**src/rtl/div5b_pkg.sv**
```systemverilog
// Shared widths and FSM encoding for the div5b family of arithmetic blocks.
package div5b_pkg;

  localparam int DW = 10;
  localparam int VW = 5;

  typedef enum logic [1:0] {
    IDLE = 2'd0,
    RUN  = 2'd1,
    DONE = 2'd2
  } div_state_t;

endpackage

```
**src/rtl/div5b_seq_if.sv**
```systemverilog
// Request/result bundle for the sequential divider.
interface div5b_seq_if #(
  parameter int DW = div5b_pkg::DW,
  parameter int VW = div5b_pkg::VW
);
  logic          start;
  logic [DW-1:0] dividend;
  logic [VW-1:0] divisor;
  logic          busy;
  logic          done;
  logic [DW-1:0] quotient;
  logic [VW-1:0] remainder;
  logic          dz;

  modport master (
    output start, dividend, divisor,
    input  busy, done, quotient, remainder, dz
  );

  modport slave (
    input  start, dividend, divisor,
    output busy, done, quotient, remainder, dz
  );
endinterface

```
**src/rtl/div5b_step.sv**
```systemverilog
// One restoring-division step: shift in a dividend bit, trial-subtract, select.
module div5b_step #(
  parameter int VW = div5b_pkg::VW
) (
  input  logic [VW:0]   rem_in,
  input  logic          bit_in,
  input  logic [VW-1:0] divisor,
  output logic [VW:0]   rem_out,
  output logic          q_bit
);
  logic [VW:0]   trial;
  logic [VW+1:0] diff;

  assign trial = {rem_in[VW-1:0], bit_in};
  assign diff  = {1'b0, trial} - {2'b00, divisor};

  // A set rem_in MSB would mean the true trial exceeds any divisor; never
  // reached while rem_in < divisor, but it keeps the select well defined.
  assign q_bit   = ~diff[VW+1] | rem_in[VW];
  assign rem_out = q_bit ? diff[VW:0] : trial;
endmodule

```
**src/rtl/div5b_seq.sv**
```systemverilog
// Sequential unsigned divider: one quotient bit per clock, restoring, MSB-first.
module div5b_seq #(
  parameter int DW = div5b_pkg::DW,
  parameter int VW = div5b_pkg::VW
) (
  input  logic        clk,
  input  logic        rst_n,
  div5b_seq_if.slave  bus
);
  import div5b_pkg::*;

  localparam int CW = $clog2(DW + 1);

  div_state_t    state, state_nx;
  logic          accept;
  logic          last;

  // Working registers: dvd_w shifts dividend bits out and quotient bits in.
  logic [DW-1:0] dvd_w;
  logic [VW-1:0] dvs_w;
  logic [VW:0]   rem_w;
  logic [CW-1:0] cnt;

  logic [DW-1:0] quo_q;
  logic [VW-1:0] rem_q;
  logic          dz_q;

  logic [VW:0]   rem_nx;
  logic          q_bit;

  div5b_step #(.VW(VW)) u_step (
    .rem_in  (rem_w),
    .bit_in  (dvd_w[DW-1]),
    .divisor (dvs_w),
    .rem_out (rem_nx),
    .q_bit   (q_bit)
  );

  assign last = (cnt == CW'(DW - 1));

  always_ff @(posedge clk or negedge rst_n) begin
    if (!rst_n) state <= IDLE;
    else        state <= state_nx;
  end

  always_comb begin
    state_nx = state;
    accept   = 1'b0;
    case (state)
      IDLE, DONE: begin
        if (bus.start) begin
          accept   = 1'b1;
          state_nx = (bus.divisor == '0) ? DONE : RUN;
        end else begin
          state_nx = IDLE;
        end
      end
      RUN: begin
        if (last) state_nx = DONE;
      end
      default: state_nx = IDLE;
    endcase
  end

  // Datapath: capture on accept, iterate in RUN, publish on the last step.
  always_ff @(posedge clk or negedge rst_n) begin
    if (!rst_n) begin
      dvd_w <= '0;
      dvs_w <= '0;
      rem_w <= '0;
      cnt   <= '0;
      quo_q <= '0;
      rem_q <= '0;
      dz_q  <= 1'b0;
    end else if (accept) begin
      dvd_w <= bus.dividend;
      dvs_w <= bus.divisor;
      rem_w <= '0;
      cnt   <= '0;
      if (bus.divisor == '0) begin
        quo_q <= '1;
        rem_q <= '0;
        dz_q  <= 1'b1;
      end else begin
        dz_q  <= 1'b0;
      end
    end else if (state == RUN) begin
      dvd_w <= {dvd_w[DW-2:0], q_bit};
      rem_w <= rem_nx;
      cnt   <= cnt + CW'(1);
      if (last) begin
        quo_q <= {dvd_w[DW-2:0], q_bit};
        rem_q <= rem_nx[VW-1:0];
      end
    end
  end

  assign bus.busy      = (state == RUN);
  assign bus.done      = (state == DONE);
  assign bus.quotient  = quo_q;
  assign bus.remainder = rem_q;
  assign bus.dz        = dz_q;
endmodule

```
**src/flat_wrapper.sv**
```systemverilog
// flat-port wrapper written by rule: the top's interface ports become plain ports
module div5b_seq_flat import div5b_pkg::*;
#(
  parameter int DW = div5b_pkg::DW,
  parameter int VW = div5b_pkg::VW
)
  (clk, rst_n, bus_start, bus_dividend, bus_divisor, bus_busy, bus_done, bus_quotient, bus_remainder, bus_dz);
  div5b_seq_if #(.DW(DW), .VW(VW)) bus_i ();
  input  logic clk;
  input  logic rst_n;
  input wire logic [$bits(bus_i.start)-1:0] bus_start;
  input wire logic [$bits(bus_i.dividend)-1:0] bus_dividend;
  input wire logic [$bits(bus_i.divisor)-1:0] bus_divisor;
  output wire logic [$bits(bus_i.busy)-1:0] bus_busy;
  output wire logic [$bits(bus_i.done)-1:0] bus_done;
  output wire logic [$bits(bus_i.quotient)-1:0] bus_quotient;
  output wire logic [$bits(bus_i.remainder)-1:0] bus_remainder;
  output wire logic [$bits(bus_i.dz)-1:0] bus_dz;
  assign bus_i.start = bus_start;
  assign bus_i.dividend = bus_dividend;
  assign bus_i.divisor = bus_divisor;
  assign bus_busy = bus_i.busy;
  assign bus_done = bus_i.done;
  assign bus_quotient = bus_i.quotient;
  assign bus_remainder = bus_i.remainder;
  assign bus_dz = bus_i.dz;
  div5b_seq #(.DW(DW), .VW(VW)) u_core (.clk(clk), .rst_n(rst_n), .bus(bus_i));
endmodule
```
**config.mk**
```make
export PLATFORM = ihp-sg13g2
export DESIGN_NAME = div5b_seq_flat
export DESIGN_NICKNAME = d
export VERILOG_FILES = /design/src/rtl/div5b_pkg.sv /design/src/rtl/div5b_seq_if.sv /design/src/rtl/div5b_step.sv /design/src/rtl/div5b_seq.sv /design/src/flat_wrapper.sv
export SDC_FILE = /design/constraint.sdc
export NUM_CORES = 1
export LEC_CHECK = 0
export ABC_AREA = 1
export BUFFER_PORTS_ARGS = -buffer_cell sg13g2_buf_1
export CORE_AREA = 18 18 101 104
export DETAILED_ROUTE_END_ITERATION = 8
export DIE_AREA = 0 0 119 122
export GPL_ROUTABILITY_DRIVEN = 0
export PLACE_DENSITY = 0.77
export SLEW_MARGIN = 10
export SYNTH_ARGS = -nofsm -noshare
export SYNTH_HDL_FRONTEND = slang
export SYNTH_SLANG_ARGS = --single-unit
export TNS_END_PERCENT = 1
```
**constraint.sdc**
```tcl
create_clock -name clk -period 1.5 [get_ports clk]
set_input_delay 0.375 -clock clk [delete_from_list [all_inputs] [get_ports clk]]
set_output_delay 0.375 -clock clk [all_outputs]
set_load 0.03 [all_outputs]
```
Word level (Yosys, flattened, before mapping). Index checks and enable logic that the tools add are counted.

Bitwise gates (word level): 2. Add/sub/neg operators: 2. Equal/unequal tests: 5. Reduce and logical (&&, ||, !) cells: 6. Mux-type cells: 22.

Operators by type and width (number): $mux W10 (6); $mux W5 (4); $mux W6 (3); $mux W4 (2); $sub A6 B5 Y7 (1); $mux W2 (3); $logic_not A5 Y1 (1); $add A4 B1 Y4 const B (1); $eq A4 B4 Y1 const B (1); $pmux W2 S2 (1); $reduce_bool A2 Y1 (2); $mux W1 (3); $reduce_and A3 Y1 (1); $eq A2 B1 Y1 const B (1); $eq A2 B2 Y1 const B (1); $logic_not A2 Y1 (1); $ne A2 B1 Y1 const B (1); $ne A2 B2 Y1 const B (1); $reduce_or A2 Y1 (1); $not A1 Y1 (1); $or A1 B1 Y1 (1).

Input port bits: 18. Output and inout port bits: 18. Register bits: 43. Word-level logic and storage cells: 45.

Logic depth before layout (Yosys ltp). Gate-level depths: netlist (run 1).

Depth after elaboration: 7. Depth in mapped cells: 14.

By module. From an unflattened synthesis (run 1), not the netlist that was laid out.

Cells, all modules: 264. Area, all modules: 4042.5 um^2.

Modules (own cells, without submodules): div5b_seq (sequential area each 2106.5 um^2, area an instance 3505.4 um^2, cells an instance 205, times used 1); div5b_step (sequential area each 0.0 um^2, area an instance 537.1 um^2, cells an instance 59, times used 1).

Worst setup path after synthesis (run 1). OpenSTA, ideal clock, no wires.

Kind: register to register. From: register u_core.dvs_w[0]. To: register u_core.rem_w[1]. Slack: 208 ps. Arrival: 1174 ps. Data required time: 1382 ps. Cell stages (with the launch flop): 15. Path buffers: 0. Library setup time: 118 ps. Period minus slack after synthesis: 1292 ps. Cell sequence: dfrbpq_1 > inv_4 > nor2_2 > o21ai_1 > nand2_2 > nand2_2 > nand2_2 > nand2_2 > nand2_2 > nand4_1 > nor2_2 > nand2_1 > o21ai_1 > nand2_1 > nand2_1.

Longest elaborated chain between the ends: 6.

Ends and longest elaborated chain: start: declaration (line div5b_seq.sv:20) `logic [VW-1:0] dvs_w;`; start signal: assignment (line div5b_seq.sv:77) `dvs_w <= bus.divisor;`; $sub A6 B5 Y7 (*) (line div5b_step.sv:15) `assign diff = {1'b0, trial} - {2'b00, divisor};`; $not A1 Y1 (line div5b_step.sv:19) `assign q_bit = ~diff[VW+1] | rem_in[VW];`; $or A1 B1 Y1 (line div5b_step.sv:19); $mux W6 (*) (line div5b_step.sv:20) `assign rem_out = q_bit ? diff[VW:0] : trial;`; $mux W6 (*) (line div5b_seq.sv:87) `end else if (state == RUN) begin`; $mux W6 (*) (line div5b_seq.sv:75) `end else if (accept) begin`; end signal: assignment (line div5b_seq.sv:89) `rem_w <= rem_nx;`; end: declaration (line div5b_seq.sv:21) `logic [VW:0] rem_w;`.

Every way passes the cells marked *; elsewhere a longest branch is shown, timed or not. The select of a mux whose other input is x is not followed. A chain may end at the register's enable or synchronous reset.

Worst setup path after layout (run 1).
From: register u_core.dvs_w[0]. To: register u_core.rem_q[0] (netlist: u_core.bus.remainder[0]).

Longest elaborated chain between the ends: 7.

Ends and longest elaborated chain: $sub A6 B5 Y7 (*) (line div5b_step.sv:15); $not A1 Y1 (line div5b_step.sv:19); $or A1 B1 Y1 (line div5b_step.sv:19); $mux W6 (*) (line div5b_step.sv:20); $mux W5 (*) (line div5b_seq.sv:91) `if (last) begin`; $mux W5 (*) (line div5b_seq.sv:87); $mux W5 (*) (line div5b_seq.sv:75); end signal: assignment (line div5b_seq.sv:93) `rem_q <= rem_nx[VW-1:0];`; end: declaration (line div5b_seq.sv:25) `logic [VW-1:0] rem_q;`.

Marks and branches as above.

==> results of run 1 <==
-- Yosys cell counts --
cell type        number
sg13g2_a21oi_1       18
sg13g2_and2_1         1
sg13g2_buf_1          6
sg13g2_buf_2          1
sg13g2_dfrbpq_1      43
sg13g2_inv_1         16
sg13g2_inv_2          1
sg13g2_inv_4          1
sg13g2_mux2_1         1
sg13g2_nand2_1       51
sg13g2_nand2_2        5
sg13g2_nand2b_1       4
sg13g2_nand3_1        2
sg13g2_nand4_1        5
sg13g2_nor2_1        26
sg13g2_nor2_2         3
sg13g2_nor2b_1        3
sg13g2_nor3_1         3
sg13g2_o21ai_1       29
sg13g2_xnor2_1        7
sg13g2_xor2_1         1
-- through the flow --
step | TNS, ns | instance area, um^2 | hold slack [ns]
detailed placement | 0 | 4100 | 0.284
finish | 0 | 4280 | 0.292
CTS | 0 | 4250 | 0.297
global route | -0.0182 | 4280 | 0.303
global placement | 0 | 4100 | 0.278
floorplan | 0 | 3640 | 0.261
-- state kept, by name, summed over array words and instances (netlist names) --
signal	cells
u_core.state	2
u_core.bus.remainder	5
u_core.bus.quotient	10
u_core.rem_w	6
u_core.cnt	4
u_core.dvd_w	10
u_core.dvs_w	5
u_core.bus.dz	1
-- power groups by stage --
| stage | Combinational, W | Sequential (W) | Clock [W] |
|---|---|---|---|
| final | 0.00172 | 0.00254 | 0.000481 |
| after detailed placement | 0.00170 | 0.00255 | 0 |
| after floorplan | 0.00106 | 0.00268 | 0 |
| after global placement | 0.00165 | 0.00255 | 0 |
| after global routing | 0.00194 | 0.00259 | 0.000543 |
| after CTS | 0.00171 | 0.00254 | 0.000494 |
-- per-layer routing --
metal	vias up	track usage, %	routed length (um)
Metal1	910	-	-
Metal3	20	9.81	2700
Metal5	-	0	7
Metal4	2	0	81
Metal2	681	16.2	3400
-- logic make-up after synthesis --
group / share of synthesized area (%)
and+or+nand+nor: 22.5
AOI/OAI and AO/OA: 11.7
DFF: 57.8
buffers and inverters: 4.33
xor gates and xnor gates: 3.19
muxes: 0.498
-- layout make-up --
type                            instances  area share [%]
Clock buffer                            9            3.05
Clock inverter                          5           0.636
Inverter                               18            2.46
Multi-Input combinational cell        159            32.3
Sequential cell                        43            49.3
Timing Repair Buffer                   64            12.2
-- path summary, 6_finish.rpt --
kind,from,to,slack [ns]
setup reg to reg,u_core.dvs_w[0],u_core.bus.remainder[0],0.14
max in group asynchronous,rst_n,u_core.rem_w[3],0.74
hold reg to reg,u_core.bus.remainder[2],u_core.bus.remainder[2],0.29
setup / recovery,u_core.dvs_w[0],u_core.bus.remainder[0],0.14
min in group asynchronous,rst_n,u_core.bus.dz,0.46
hold / removal,u_core.bus.remainder[2],u_core.bus.remainder[2],0.29
-- worst max-delay path: stages (launching register included) --
cell             delay, ns
sg13g2_dfrbpq_1       0.22
sg13g2_inv_4          0.04
sg13g2_nor2_2         0.06
sg13g2_o21ai_1        0.09
sg13g2_nand2_2        0.05
sg13g2_nand2_2        0.06
sg13g2_nand2_2        0.04
sg13g2_nand2_2        0.06
sg13g2_nand2_2        0.04
sg13g2_nand4_1        0.09
sg13g2_buf_2          0.11
sg13g2_buf_1          0.09
sg13g2_nand3_1        0.06
sg13g2_nand4_1        0.16
sg13g2_nand2_1        0.06
-- what timing repair did --
action | CTS | global route
endpoints found under the hold margin | 0 | 0
setup endpoints to repair | 0 | 9
setup buffers | 0 | 2
gates resized for setup | 0 | 3
==> reports/qor.log, run 1 <==
INFO  sta            post-route-min-period=1.36ns
INFO  setup_path     arrival=1.46ns
INFO  clock_network  cts_root_buffer=sg13g2_buf_4
INFO  pwr            worst_vdd_drop=8.53mV
INFO  floorplanning  placement_rows=22
INFO  yosys          yosysUniqueCellTypes=21
INFO  pwr            intPower=0.00321W
INFO  yosys          synth_area_per_cell=16.0um^2
INFO  floorplanning  floorplan.die.width=119um
INFO  yosys          synthesis.yosys.warnings=1
INFO  floorplanning  die_span_y=122um
INFO  clock_network  count_of_hold_buffers_inserted_by_post_cts_repair=0
INFO  cells_and_area layout_common_cells=sg13g2_buf_1, sg13g2_nand2_1, sg13g2_dfrbpq_1
INFO  pwr            share_comb_of_total_power=36.3%
INFO  floorplanning  dieArea=14,500um^2
INFO  cells_and_area antennaDiodeCount=0
INFO  yosys          synth_area_leaders=sg13g2_dfrbpq_1, sg13g2_nand2_1, sg13g2_o21ai_1
INFO  cells_and_area fillCellCount=385
INFO  cells_and_area nets=313
INFO  clock_network  ctsLongestPathBuffers=2
INFO  yosys          syn_inst=227
INFO  cells_and_area layout-area-overhead-vs-synth=17.4%
INFO  floorplanning  ios=36
INFO  worst_hold_path min_path_cells=2
INFO  floorplanning  design.core.area=6870um^2
INFO  routing        num_vias=1,613
INFO  clock_network  tritoncts_clock_tree=done
INFO  yosys          mappedNetlistArea=3640um^2
INFO  yosys          synth.largest_area_cell=sg13g2_dfrbpq_1
INFO  run_status     run_status=completed
INFO  routing        routed_wl=6190um
INFO  setup_path     worst-r2r-cell-count=14
INFO  routing        drt_drc_violations_left=0
INFO  setup_path     worstSetupPathType=register to register
INFO  setup_path     crit_required=1.61ns
INFO  grt            overflow=0
INFO  worst_hold_path min_path_type=register to register
INFO  placement      hpwl=4950um
INFO  sta            timing.slew.headroom=88.5%
INFO  sta            skew=0.00549ns
INFO  yosys          postSynthRegisterBits=43
INFO  floorplanning  tap_cells=0
INFO  sta            final-hold-violation-count=0
INFO  cells_and_area final_util=62.3%
INFO  pwr            p_leak=178nW
INFO  pwr            powerDensity=1110nW/um^2
INFO  cells_and_area finish.cell_count_without_fillers=298
INFO  sta            report.final.slew_viol_count=0
INFO  sta            finalSetupViolCount=0
INFO  grt            initial_antenna_violation_count=0
INFO  yosys          part_of_the_yosys_area_used_for_sequential_elements=57.8%
INFO  clock_network  clk-insertion-delay-late=0.23ns
INFO  cells_and_area register_area=2110um^2
INFO  grt            grt_start_max_net_pins=9
INFO  flow_run       cap_viol_max_count=0
INFO  clock_network  clock_slew_seen_by_the_registers_of_the_worst_setup_and_hold_paths=0.04ns
INFO  placement      io_buffers=35
INFO  routing        drt-pass1-iter-count=4
INFO  routing        vias_per_cell=5.41
INFO  cells_and_area total_area_of_multi_input_combinational_cells=1380um^2
INFO  sta            tightest_slew=0.287ns
INFO  pwr            seqPwrFrac=53.6%
INFO  grt            via_count_of_the_first_global_routing_pass=1,687
INFO  pwr            total_power=0.00474W
INFO  clock_network  h_tree_depth=3
INFO  placement      instance_count_after_placement_with_tap_cells_included=282
INFO  routing        drt_first_iter_violations=58
INFO  routing        detail-route-antenna-nets=0
INFO  clock_network  numCtsBuffers=9
INFO  routing        routed_wire_length_per_instance=20.8um
INFO  grt            grt_first_pass_wirelength=9860um
INFO  pwr            switching_power=0.00153W
INFO  setup_path     crit_path_end_kind=register
INFO  grt            grtUsageTotal=6.27%
INFO  placement      dp_slack=0.0803ns
INFO  cells_and_area layout.cells.most_common=sg13g2_buf_1
INFO  yosys          postSynthNetCount=245
INFO  setup_path     critical_path.max_fanout=3
INFO  sta            finalCritPeriodShare=90.5%
INFO  setup_path     start_kind=register
INFO  pwr            netSwitchingFraction=32.2%
INFO  yosys          synth_largest_type_area_fraction=57.8%
INFO  clock_network  clock_sinks=43
INFO  sta            max_fanout_violation_count=0
INFO  cells_and_area fraction_of_final_layout_cells_with_drive_strength_greater_than_1=9.40%
INFO  sta            achievable-frequency=737MHz
INFO  sta            timing.final.ws_setup=0.143ns
INFO  pwr            pwr-share-clk=10.2%
INFO  floorplanning  start_util=53.1%
Note: power is estimated with default switching activity, not from simulation.
==> inputs of run 2 (changes only) <==
Settings changed: CORE_AREA 18 18 101 104 to 18 18 104 107, DIE_AREA 0 0 119 122 to 0 0 122 125, PLACE_DENSITY 0.77 to 0.79, SYNTH_HIERARCHICAL set to 1.
==> reports/qor.log, run 2 <==
INFO  run_status     run_status=completed [unchanged]
INFO  cells_and_area layout-area-overhead-vs-synth=12.2% [was 17.4%]
INFO  sta            tightest_slew=0.211ns [was 0.287 ns]
INFO  pwr            powerDensity=1100nW/um^2 [was 1110 nW/um^2]
INFO  cells_and_area layout.cells.most_common=sg13g2_nand2_1 [was sg13g2_buf_1]
INFO  yosys          synth_largest_type_area_fraction=52.1% [was 57.8%]
INFO  clock_network  count_of_hold_buffers_inserted_by_post_cts_repair=0 [unchanged]
INFO  floorplanning  placement_rows=23 [was 22]
INFO  grt            grtUsageTotal=7.04% [was 6.27%]
INFO  routing        detail-route-antenna-nets=0 [unchanged]
INFO  setup_path     crit_required=1.61ns [about the same]
INFO  clock_network  tritoncts_clock_tree=done [unchanged]
INFO  sta            timing.slew.headroom=91.6% [was 88.5%]
INFO  clock_network  numCtsBuffers=9 [unchanged]
INFO  cells_and_area fraction_of_final_layout_cells_with_drive_strength_greater_than_1=12.0% [was 9.40%]
INFO  routing        routed_wire_length_per_instance=22.5um [was 20.8 um]
INFO  floorplanning  start_util=54.4% [was 53.1%]
INFO  routing        vias_per_cell=5.73 [was 5.41]
INFO  placement      hpwl=5820um [was 4950 um]
INFO  cells_and_area antennaDiodeCount=0 [unchanged]
INFO  cells_and_area finish.cell_count_without_fillers=325 [was 298]
INFO  grt            grt_start_max_net_pins=9 [unchanged]
INFO  yosys          synth.largest_area_cell=sg13g2_dfrbpq_1 [unchanged]
INFO  cells_and_area register_area=2110um^2 [about the same]
INFO  setup_path     arrival=1.43ns [was 1.46 ns]
INFO  yosys          synthMostInstantiatedCell=sg13g2_nand2_1 [unchanged]
INFO  sta            post-route-min-period=1.32ns [was 1.36 ns]
INFO  yosys          yosysUniqueCellTypes=25 [was 21]
INFO  floorplanning  die_span_y=125um [was 122 um]
INFO  grt            grt_first_pass_wirelength=11,900um [was 9860 um]
INFO  routing        drt-pass1-iter-count=4 [unchanged]
INFO  clock_network  cts.repair.resized=0 [unchanged]
INFO  setup_path     worstSetupPathType=register to register [unchanged]
INFO  routing        num_vias=1,862 [was 1,613]
INFO  sta            setup_repair_after_global_routing_missed_its_margin=no
INFO  sta            finalCritPeriodShare=87.8% [was 90.5%]
INFO  floorplanning  ios=36 [unchanged]
INFO  yosys          synth_area_leaders=sg13g2_dfrbpq_1, sg13g2_nand2_1, sg13g2_o21ai_1 [unchanged]
INFO  yosys          part_of_the_yosys_area_used_for_sequential_elements=52.1% [was 57.8%]
INFO  routing        drt_first_iter_violations=96 [was 58]
INFO  clock_network  clock_slew_seen_by_the_registers_of_the_worst_setup_and_hold_paths=0.04ns [about the same]
INFO  cells_and_area layout_common_cells=sg13g2_nand2_1, sg13g2_buf_1, sg13g2_dfrbpq_1 [was sg13g2_buf_1, sg13g2_nand2_1, sg13g2_dfrbpq_1]
INFO  setup_path     start_kind=register [unchanged]
INFO  cells_and_area fillCellCount=412 [was 385]
INFO  cells_and_area nets=340 [was 313]
INFO  flow_run       cap_viol_max_count=0 [unchanged]
INFO  cells_and_area total_area_of_multi_input_combinational_cells=1620um^2 [was 1380 um^2]
INFO  sta            final-hold-violation-count=0 [unchanged]
INFO  yosys          netlist_top_cells_count=sg13g2_nand2_1, sg13g2_dfrbpq_1, sg13g2_inv_1, sg13g2_o21ai_1, sg13g2_nand3_1 [was sg13g2_nand2_1, sg13g2_dfrbpq_1, sg13g2_o21ai_1, sg13g2_nor2_1, sg13g2_a21oi_1]
INFO  sta            max_fanout_violation_count=0 [unchanged]
INFO  setup_path     crit_path_end_kind=register [unchanged]
INFO  yosys          postSynthRegisterBits=43 [unchanged]
INFO  yosys          postSynthNetCount=282 [was 245]
INFO  yosys          synthesis.yosys.warnings=5 [was 1]
INFO  clock_network  ctsLongestPathBuffers=2 [unchanged]
INFO  pwr            p_leak=201nW [was 178 nW]
INFO  worst_hold_path min_path_type=register to register [unchanged]
INFO  floorplanning  design.core.area=7430um^2 [was 6870 um^2]
INFO  grt            overflow=0 [unchanged]
INFO  setup_path     ff2ff_setup_slack=0.18ns [was 0.14 ns]
INFO  cells_and_area final_util=61.0% [was 62.3%]
INFO  routing        routed_wl=7310um [was 6190 um]
INFO  sta            achievable-frequency=760MHz [was 737 MHz]
INFO  clock_network  clk-insertion-delay-late=0.23ns [about the same]
INFO  sta            timing.setup.tns=0ns [unchanged]
INFO  pwr            worst_vdd_drop=10.7mV [was 8.53 mV]
INFO  floorplanning  dieArea=15,300um^2 [was 14,500 um^2]
INFO  setup_path     critical_path.max_fanout=6 [was 3]
INFO  yosys          mappedNetlistArea=4040um^2 [was 3640 um^2]
INFO  floorplanning  floorplan.die.width=122um [was 119 um]
INFO  grt            initial_antenna_violation_count=0 [unchanged]
INFO  sta            finalSetupViolCount=0 [unchanged]
INFO  floorplanning  tap_cells=0 [unchanged]
INFO  clock_network  clock_sinks=43 [unchanged]
INFO  clock_network  cts_root_buffer=sg13g2_buf_4 [unchanged]
INFO  placement      instance_count_after_placement_with_tap_cells_included=310 [was 282]
INFO  placement      io_buffers=35 [unchanged]
INFO  yosys          syn_inst=264 [was 227]
INFO  grt            via_count_of_the_first_global_routing_pass=1,885 [was 1,687]
INFO  sta            skew=0.00729ns [was 0.00549 ns]
INFO  sta            report.final.slew_viol_count=0 [unchanged]
INFO  routing        drt_drc_violations_left=0 [unchanged]
INFO  yosys          synth_area_per_cell=15.3um^2 [was 16.0 um^2]
INFO  clock_network  h_tree_depth=3 [unchanged]
INFO  yosys          yosys_most_used_dff=sg13g2_dfrbpq_1 [unchanged]
==> run 2: changes by cell type in the layout (fill, tap and decap cells not counted), sizes merged, moves of 2 or more <==
cell	change
nand2	+10
nor3	+2
nor2b	+3
a21oi	-10
nor2	-7
buf	-7
nand4	-4
o21ai	-2
mux2	+4
inv	+16
nand2b	-2
nand3	+24
==> run 2: power by group <==
group          switching [W]  internal (W)  total (W)
Combinational        0.00120      0.000745    0.00195
Sequential          0.000242       0.00231    0.00255
Clock               0.000261      0.000230   0.000492
Total                0.00171       0.00329    0.00499
==> run 2: cell families (layout without fill, tap and decap cells) <==
group	Yosys count	after routing	synth area share (%)
and+or+nand+nor	128	128	26.6
xor gates and xnor gates	8	8	2.87
DFF	43	43	52.1
muxes	5	5	2.24
AOI/OAI and AO/OA	36	36	8.30
buffers and inverters	44	105	7.85
==> run 2: area by class of cell <==
class | instances | share of cell area (%)
Sequential cell | 43 | 46.5
Clock inverter | 5 | 0.600
Clock buffer | 9 | 2.88
Inverter | 34 | 4.28
Multi-Input combinational cell | 177 | 35.7
Timing Repair Buffer | 57 | 10.1
==> run 2: metrics by stage <==
stage                     area (um^2)  hold slack (ns)  worst slack (ns)  total power (W)
final                            4530            0.298             0.183          0.00499
after global routing             4530            0.319            0.0396          0.00533
after CTS                        4520            0.297            0.0950          0.00498
after detailed placement         4360            0.285             0.103          0.00448
after global placement           4360            0.279             0.131          0.00440
after floorplan                  4040            0.261             0.348          0.00397
==> run 2: path summary, 6_finish.rpt <==
path,cells past startpoint,startpoint,to
setup / recovery,13,u_core/rem_w[0],u_core/bus.remainder[0]
setup reg to reg,13,u_core/rem_w[0],u_core/bus.remainder[0]
max in group asynchronous,3,rst_n,u_core/dvs_w[4]
min in group asynchronous,1,rst_n,u_core/bus.remainder[3]
hold / removal,2,u_core/bus.remainder[0],u_core/bus.remainder[0]
hold reg to reg,2,u_core/bus.remainder[0],u_core/bus.remainder[0]
==> run 2: critical path, stage by stage (launching register included) <==
cell and delay [ns]:
sg13g2_dfrbpq_1 0.22, sg13g2_inv_2 0.05, sg13g2_nand2_1 0.06, sg13g2_a21oi_2 0.09
sg13g2_nor2b_1 0.05, sg13g2_nor2_2 0.06, sg13g2_nor2b_1 0.05, sg13g2_nor2_2 0.07
sg13g2_nor2b_2 0.05, sg13g2_nor3_2 0.16, sg13g2_nand3_1 0.11, sg13g2_nand2_1 0.08
sg13g2_nand3_1 0.10, sg13g2_nand2_1 0.05
==> run 2: per-layer routing <==
layer / global-route usage [%] / routed length (um)
Metal5: 0 / 0
Metal3: 10.8 / 3230
Metal4: 0 / 65
Metal2: 18.1 / 4020
==> run 2: what timing repair did <==
item	in CTS	in global routing
hold endpoints to repair	0	0
setup buffers	0	1
endpoints found under the setup margin	0	5
